===== src/rtl/timer_pkg.sv =====
// Shared command codes and FSM state type for the timer controller.
// Included by the interface, prescaler and top-level files.
package timer_pkg;

   localparam logic [2:0] TIM_ENABLE  = 3'b000;
   localparam logic [2:0] TIM_PSC_I   = 3'b001;
   localparam logic [2:0] TIM_ARR_I   = 3'b010;
   localparam logic [2:0] TIM_PSC_REG = 3'b100;
   localparam logic [2:0] TIM_ARR_REG = 3'b101;
   localparam logic [2:0] TIM_DISABLE = 3'b111;

   typedef enum logic [1:0] {
      STOPPED,
      LOAD,
      RUN
   } tim_state_t;

endpackage


===== src/rtl/timer_ctrl_if.sv =====
// Timer command channel: valid/ready handshake carrying funct3 and operand.
// Master drives the command; slave returns cmd_ready.
interface timer_ctrl_if;

   logic        cmd_valid;
   logic [2:0]  cmd_op;
   logic [31:0] cmd_data;
   logic        cmd_ready;

   modport master (
      output cmd_valid,
      output cmd_op,
      output cmd_data,
      input  cmd_ready
   );

   modport slave (
      input  cmd_valid,
      input  cmd_op,
      input  cmd_data,
      output cmd_ready
   );

endinterface


===== src/rtl/timer_prescaler.sv =====
// Prescaler: counts 0..psc_active while run is high, tick on the terminal count.
// Zero latency on tick (combinational from psc_cnt); clear has priority over run.
module timer_prescaler #(
   parameter int PSC_WIDTH = 16
) (
   input  logic                 clk,
   input  logic                 reset_n,
   input  logic                 run,
   input  logic                 clear,
   input  logic [PSC_WIDTH-1:0] psc_active,
   output logic                 tick
);

   logic [PSC_WIDTH-1:0] psc_cnt;
   logic                 at_top;

   assign at_top = (psc_cnt == psc_active);
   assign tick   = run && at_top;

   always_ff @(posedge clk) begin
      if (!reset_n) begin
         psc_cnt <= '0;
      end else if (clear) begin
         psc_cnt <= '0;
      end else if (run) begin
         psc_cnt <= at_top ? '0 : psc_cnt + 1'b1;
      end
   end

endmodule


===== src/rtl/timer_ctrl.sv =====
// Up-counting timer with preloaded PSC/ARR, update pulse and sticky irq on wrap.
// Commands accepted in one cycle except during the single LOAD cycle (cmd_ready low).
module timer_ctrl
   import timer_pkg::*;
#(
   parameter int WIDTH     = 32,
   parameter int PSC_WIDTH = 16
) (
   input  logic             clk,
   input  logic             reset_n,
   timer_ctrl_if.slave      bus,
   input  logic             irq_clr,
   output logic [WIDTH-1:0] cnt,
   output logic             running,
   output logic             update_evt,
   output logic             irq_flag
);

   tim_state_t           state;
   tim_state_t           state_nxt;
   logic                 cmd_fire;
   logic                 load;
   logic                 tick;
   logic                 wrap;
   logic [PSC_WIDTH-1:0] psc_shadow;
   logic [PSC_WIDTH-1:0] psc_active;
   logic [WIDTH-1:0]     arr_shadow;
   logic [WIDTH-1:0]     arr_active;

   assign bus.cmd_ready = (state != LOAD);
   assign cmd_fire      = bus.cmd_valid && bus.cmd_ready;
   assign wrap          = tick && (cnt == arr_active);

   always_ff @(posedge clk) begin
      if (!reset_n) begin
         state <= STOPPED;
      end else begin
         state <= state_nxt;
      end
   end

   always_comb begin
      state_nxt = state;
      running   = 1'b0;
      load      = 1'b0;
      case (state)
         STOPPED: begin
            if (cmd_fire && bus.cmd_op == TIM_ENABLE) begin
               state_nxt = LOAD;
            end
         end
         LOAD: begin
            load      = 1'b1;
            state_nxt = RUN;
         end
         RUN: begin
            running = 1'b1;
            if (cmd_fire && bus.cmd_op == TIM_DISABLE) begin
               state_nxt = STOPPED;
            end
         end
         default: state_nxt = STOPPED;
      endcase
   end

   timer_prescaler #(
      .PSC_WIDTH (PSC_WIDTH)
   ) u_prescaler (
      .clk        (clk),
      .reset_n    (reset_n),
      .run        (running),
      .clear      (load),
      .psc_active (psc_active),
      .tick       (tick)
   );

   // Shadow registers take writes in any state; they only reach the counter at LOAD or wrap.
   always_ff @(posedge clk) begin
      if (!reset_n) begin
         psc_shadow <= '0;
         arr_shadow <= '1;
      end else if (cmd_fire) begin
         case (bus.cmd_op)
            TIM_PSC_I, TIM_PSC_REG: psc_shadow <= bus.cmd_data[PSC_WIDTH-1:0];
            TIM_ARR_I, TIM_ARR_REG: arr_shadow <= bus.cmd_data[WIDTH-1:0];
            default: ;
         endcase
      end
   end

   always_ff @(posedge clk) begin
      if (!reset_n) begin
         cnt        <= '0;
         psc_active <= '0;
         arr_active <= '1;
         update_evt <= 1'b0;
         irq_flag   <= 1'b0;
      end else begin
         update_evt <= wrap;
         if (wrap) begin
            irq_flag <= 1'b1;
         end else if (irq_clr) begin
            irq_flag <= 1'b0;
         end

         if (load || wrap) begin
            psc_active <= psc_shadow;
            arr_active <= arr_shadow;
            cnt        <= '0;
         end else if (tick) begin
            cnt <= cnt + 1'b1;
         end
      end
   end

endmodule


===== src/flat_wrapper.sv =====
// flat-port wrapper written by rule: the top's interface ports become plain ports
module timer_ctrl_flat import timer_pkg::*;
#(
   parameter int WIDTH     = 32,
   parameter int PSC_WIDTH = 16
)
  (clk, reset_n, irq_clr, cnt, running, update_evt, irq_flag, bus_cmd_valid, bus_cmd_op, bus_cmd_data, bus_cmd_ready);
  timer_ctrl_if bus_i ();
  input  logic clk;
  input  logic reset_n;
  input  logic irq_clr;
  output logic [WIDTH-1:0] cnt;
  output logic running;
  output logic update_evt;
  output logic irq_flag;
  input wire logic [$bits(bus_i.cmd_valid)-1:0] bus_cmd_valid;
  input wire logic [$bits(bus_i.cmd_op)-1:0] bus_cmd_op;
  input wire logic [$bits(bus_i.cmd_data)-1:0] bus_cmd_data;
  output wire logic [$bits(bus_i.cmd_ready)-1:0] bus_cmd_ready;
  assign bus_i.cmd_valid = bus_cmd_valid;
  assign bus_i.cmd_op = bus_cmd_op;
  assign bus_i.cmd_data = bus_cmd_data;
  assign bus_cmd_ready = bus_i.cmd_ready;
  timer_ctrl #(.WIDTH(WIDTH), .PSC_WIDTH(PSC_WIDTH)) u_core (.clk(clk), .reset_n(reset_n), .bus(bus_i), .irq_clr(irq_clr), .cnt(cnt), .running(running), .update_evt(update_evt), .irq_flag(irq_flag));
endmodule

===== config.mk =====
export PLATFORM = ihp-sg13g2
export DESIGN_NAME = timer_ctrl_flat
export DESIGN_NICKNAME = d
export VERILOG_FILES = /design/src/rtl/timer_pkg.sv /design/src/rtl/timer_ctrl_if.sv /design/src/rtl/timer_prescaler.sv /design/src/rtl/timer_ctrl.sv /design/src/flat_wrapper.sv
export SDC_FILE = /design/constraint.sdc
export NUM_CORES = 1
export LEC_CHECK = 0
export ABC_AREA = 1
export BUFFER_PORTS_ARGS = -buffer_cell sg13g2_buf_4
export CAP_MARGIN = 20
export CORE_ASPECT_RATIO = 0.75
export CORE_MARGIN = 20
export CORE_UTILIZATION = 55
export CTS_CLUSTER_SIZE = 6
export DETAILED_ROUTE_END_ITERATION = 16
export PLACE_DENSITY_LB_ADDON = 0.05
export SYNTH_ARGS = -nofsm -noshare
export SYNTH_HDL_FRONTEND = slang
export SYNTH_SLANG_ARGS = --single-unit

===== constraint.sdc =====
create_clock -name clk -period 2.5 [get_ports clk]
set_input_delay 0.375 -clock clk [delete_from_list [all_inputs] [get_ports clk]]
set_output_delay 0.375 -clock clk [all_outputs]
set_load 0.02 [all_outputs]

# --- After elaboration in Yosys (flattened, before gate mapping) ---
# Cells that the tools add are included.
totals:
  reg_bits: 148
  inputBits: 39
  output_inout_bits: 36
op_classes:
  n_addsub: 2
  eq_ne: 12
  muxes: 8
  bitwise_logic: 1
  n_reduce_logical: 16
ops:
  columns: ["op", "count"]
  rows:
  - ["adder 32 x 1 -> 32 bit, second input constant", 1]
  - ["equality test 32 bit", 1]
  - ["adder 16 x 1 -> 16 bit, second input constant", 1]
  - ["equality test 16 bit", 1]
  - ["2-to-1 mux 16 bit", 1]
  - ["equality test 3 bit, second input constant", 3]
  - ["OR reduction 2 bit", 4]
  - ["inequality test 2 x 1 -> 1 bit, second input constant", 3]
  - ["one-hot mux 2 bit (3 select lines)", 1]
  - ["AND reduction 2 bit", 3]
  - ["logical AND 1 bit", 5]
  - ["2-to-1 mux 1 bit", 4]
  - ["2-to-1 mux 2 bit", 2]
  - ["equality test 3 x 1 -> 1 bit, second input constant", 1]
  - ["equality test 3 x 2 -> 1 bit, second input constant", 1]
  - ["zero test 3 bit", 1]
  - ["equality test 2 x 1 -> 1 bit, second input constant", 1]
  - ["equality test 2 bit, second input constant", 1]
  - ["zero test 2 bit", 1]
  - ["nonzero test 2 bit", 1]
  - ["logical OR 1 bit", 1]
  - ["NOT 1 bit", 1]

# --- Longest topological paths before layout ---
depth:
  depth_word: 6
  ltp_mapped: 17
  depth_no_buf: 16

# --- Modules after synthesis ---
# Synthesis repeated with hierarchy kept, for this count alone.
hier_totals:
  cells_unflattened: 848
  hier_area_um2: 13152.4
modules_own_cells:
  columns: ["module", "n_inst", "cells_per_inst", "area_each_um2", "seq_area_each_um2"]
  rows:
  - ["timer_ctrl", 1, 724, 11356.3, 6466.5]
  - ["timer_prescaler", 1, 124, 1796.1, 783.8]

# --- Worst setup path before layout ---
# No wires, ideal clock.
synth_timing:
  path_type: "reg-to-reg"
  start: "reg u_core.cnt[5]"
  end: "reg u_core.cnt[29]"
  setup_time_ns: 0.120
  arrival_time_ns: 1.555
  slack_ns: 0.824
  path_stages_with_launch: 13
  path_buffers: 1
  period_less_slack_ns: 1.676
  path_cell_list: "dfrbpq_1 > nand4_1 > nor2_1 > nand2_1 > nor3_2 > nand4_1 > nor3_2 > nand3_1 > buf_4 > nor3_2 > nand3_1 > nand2b_2 > nor2b_2"
synth_via:
  elab_chain_cells: 4
  word_cells_on_any_way: 5
  classes_between: "add/sub: 1; eq/ne: 1; reduce/logical: 3"
synth_lines:
  columns: ["item", "line", "source"]
  rows:
  - ["start, declared", "timer_ctrl.sv:13", "output logic [WIDTH-1:0] cnt,"]
  - ["start signal, assigned", "timer_ctrl.sv:111", "cnt <= cnt + 1'b1;"]
  - ["parallel branches: the longest is 4 deep, another holds adder 32 x 1 -> 32 bit", null, null]
# Several ways; the timed one is not identified.
# A chain may end at the register's enable or synchronous reset.

# --- Final worst setup path ---
layout_timing:
  start: "reg u_core.state[1]"
  end: "reg u_core.cnt[2]"
layout_via:
  elab_chain_cells: 6
  word_cells_on_any_way: 8
  classes_between: "eq/ne: 2; mux: 2; reduce/logical: 4"
layout_lines:
  columns: ["item", "line", "source"]
  rows:
  - ["start, declared", "timer_ctrl.sv:19", "tim_state_t state;"]
  - ["start signal, assigned", "timer_ctrl.sv:38", "state <= state_nxt;"]
  - ["equality test 2 bit", "timer_ctrl.sv:46", "case (state)"]
  - ["2-to-1 mux 1 bit", "timer_ctrl.sv:46", null]
  - ["logical AND 1 bit", "timer_prescaler.sv:18", "assign tick = run && at_top;"]
  - ["logical AND 1 bit", "timer_ctrl.sv:32", "assign wrap = tick && (cnt == arr_active);"]
  - ["logical OR 1 bit", "timer_ctrl.sv:106", "if (load || wrap) begin"]
  - ["OR reduction 2 bit (no line)", null, null]
# Parallel ways exist; a longest one is shown, timed or not.

==> flow_metrics.py <==
metrics = {
    "critical_path": {
        "crit_arrival_ps": 2400,
        "crit-reg2reg-capture": "u_core.cnt[2]",
        "crit_type": "reg2reg",
        "start_kind": "register",
        "cpPeakStageDelay_ps": 240,
        "crit_family": "simple AND/OR/NAND/NOR gates",
        "critical_path.slowest_cell": "nor2_1",
        "ff2ff_setup_slack_ps": 340,
        "r2r_cells": 13,
        "crit_path_start": "u_core.state[1]",
        "worst_setup_path_end_kind": "register",
        "cp_num_buf_inv": 3,
        "rr_startpoint": "u_core.state[1]",
        "required_ps": 2740,
        "worstPathMaxFanout": 8,
        "crit_chain": "nand2_2, nor2_2, nand2_2, nor2_2, nand3_1, nor2_1, nand4_1, nand2_1, nor2_1, inv_2, buf_1, buf_1, nor3_1",
    },
    "global_routing": {
        "grt_max_degree": 17,
        "gr-usage-all-layers_pct": 9.72,
        "gr-total-overflow": 0,
        "antenna_found_initial": 0,
        "grt_pass1_wl_mm": 41.4,
        "grt_pass1_vias": 6125,
    },
    "cts": {
        "cts.path.max_buffers": 3,
        "cts_resized": 0,
        "clk_pin_slew_ps": 30,
        "tritoncts": "done",
        "cts_buffers": 49,
        "holdBufCountCts": 0,
        "clock_latency_ps": 370,
        "post-cts-setup-buffers": 0,
        "cts-root-buf": "buf_8",
        "cts_max_level": 5,
        "cts_sinks": 148,
    },
    "floorplanning": {
        "initial_core_util_pct": 56.6,
        "row_count": 34,
        "io_pins": 75,
        "die_x_um": 216,
        "die_height_um": 172,
        "num_tap_cells": 0,
        "fp.coreArea_um2": 22600,
        "dieArea_um2": 37200,
    },
    "run_status": {
        "status": "finished with violations",
        "violations": "max-fanout violations",
    },
    "logic_synthesis": {
        "yosysMostFrequentCell": "dfrbpq_1",
        "syn-cell-area_um2": 12800,
        "synth.yosys.seq_area_share_pct": 56.7,
        "ys.flop_type": "dfrbpq_1",
        "synth_top_area_share_pct": 56.7,
        "yosys.area.top_type": "dfrbpq_1",
        "synth_common_cells": "148 x dfrbpq_1, 107 x a21oi_1, 104 x o21ai_1",
        "synth_area_per_cell_um2": 16.3,
        "synthCells": 786,
        "ys_types": 31,
        "yosysWarningCount": 1,
        "ys_ff_latch": 148,
        "synth_area_leaders": "dfrbpq_1 57%, a21oi_1 7.6%, o21ai_1 7.4%",
    },
    "sta": {
        "final_max_slew_viol_count": 0,
        "fmax_ghz": 0.463,
        "drv_fanout": 1,
        "worst_slew_pin_slew_ps": 440,
        "slew_headroom_pct": 82.5,
        "setup_ws_ps": 339,
        "tns_ps": 0,
        "timing.final.crit_share_pct": 86.4,
        "fin_crit_ps": 2160,
        "hold_viol": 0,
        "setup_viol_count_final": 0,
        "rsz0062_at_grt": "false",
        "skew_ps": 12.0,
        "whs_ps": 217,
    },
    "power": {
        "ir_drop_mv": 8.47,
        "p_leak_nw": 493,
        "powerDensity_nw_per_um2": 372,
    },
    "finish": {
        "syn_to_final_growth_pct": 29.5,
        "drive_gt1_share_pct": 13.1,
        "final_net_count": 1111,
        "num_antenna_cells": 0,
        "fill_cells": 1009,
    },
    "worst_hold_path": {
        "hold_class": "in2reg",
        "hold_start": "bus_cmd_data[0]",
        "whs_endpoint": "u_core.psc_shadow[0]",
        "whs_path_depth": 3,
    },
    "placement": {
        "dp_hpwl_mm": 20.6,
        "place_ws_ps": 388,
        "place.port_buffers": 74,
        "gp_congestion": 0.532,
    },
    "routing": {
        "wl_mm": 26.4,
        "drc_errors": 0,
        "via_count": 5906,
        "detail_route.first_pass.iterations": 4,
        "wl_per_cell_um": 24.4,
        "drtAntennaViolNets": 0,
        "detail_route.vias_per_cell": 5.46,
        "initialDrtViolationCount": 228,
    },
    "job": {
        "maxCapViolCount": 0,
    },
}
## where the power goes
group / switching (W) / internal, W
Clock: 0.000845 / 0.00191
Sequential: 0.0000181 / 0.00317
Combinational: 0.000142 / 0.0000747
## flip-flops by register name, summed over array words and instances, names as in the netlist
register                    count
u_core.arr_active              32
u_core.arr_shadow              32
u_core.cnt                     32
u_core.irq_flag                 1
u_core.psc_active              16
u_core.psc_shadow              16
u_core.state                    2
u_core.u_prescaler.psc_cnt     16
u_core.update_evt               1
## worst reg2reg max path, delay by kind of cell, from the launching register on
family	cells	stage delay [ps]
buf+inv	3	440
flops	1	210
simple gates	10	1370
## cells in the final DEF (no fill, tap or decap), types with 10 or more instances in the layout
master,netlist,layout
buf_1,31,51
nand2_1,33,33
nand4_1,11,11
tiehi,1,148
xor2_1,33,33
nor2_1,84,84
inv_1,101,113
a21oi_1,107,107
buf_8,1,33
buf_4,2,74
xnor2_1,10,10
o21ai_1,104,104
nand3_1,12,12
dfrbpq_1,148,148
nor2b_1,17,17
buf_16,0,16
nor3_1,45,45
## worst max-delay path by stage
stage | end | slack, ps | depth (start not counted)
final | u_core.cnt[2] | 340 | 13
after detailed placement | u_core.cnt[6] | 390 | 13
after CTS | u_core.cnt[6] | 370 | 13
after global placement | u_core.cnt[6] | 500 | 14
after floorplan | u_core.cnt[29] | 820 | 12
after global routing | u_core.cnt[2] | 90 | 13
## cell families after synthesis
kind of cell / Yosys count / synth area share (%)
AOI/OAI and AO/OA: 212 / 15.1
buffers and inverters: 142 / 6.94
other: 1 / 0.0568
and+or+nand+nor: 240 / 16.3
DFF: 148 / 56.7
xor gates and xnor gates: 43 / 4.88
## metal layers
layer	GRT usage, %	up-vias	routed length [um]
Metal1	-	3155	-
Metal5	0	-	0
Metal3	17.2	101	13000
Metal2	22.3	2650	12900
Metal4	0.0618	0	469
## through the flow
stage	instance area [um2]	std cells	util (%)	total power (W)
final	16600	1082	73.3	0.00616
after floorplan	13800	933	-	0.00333
after global routing	16600	1082	73.3	0.00631
after detailed placement	15000	1021	66.4	0.00342
after global placement	15000	1021	66.4	0.00341
after CTS	16600	1082	73.3	0.00616
## cell type report
type	instances	area, um2	share of cell area (%)
flip-flops and latches	148	7250	43.8
multi-input cells	495	4640	28.0
clock buffers	49	1500	9.08
repair buffers	125	1440	8.72
tie cells	148	1070	6.49
inverters	105	582	3.52
clock inverters	12	65.3	0.395
(Power assumes the default switching activity.)
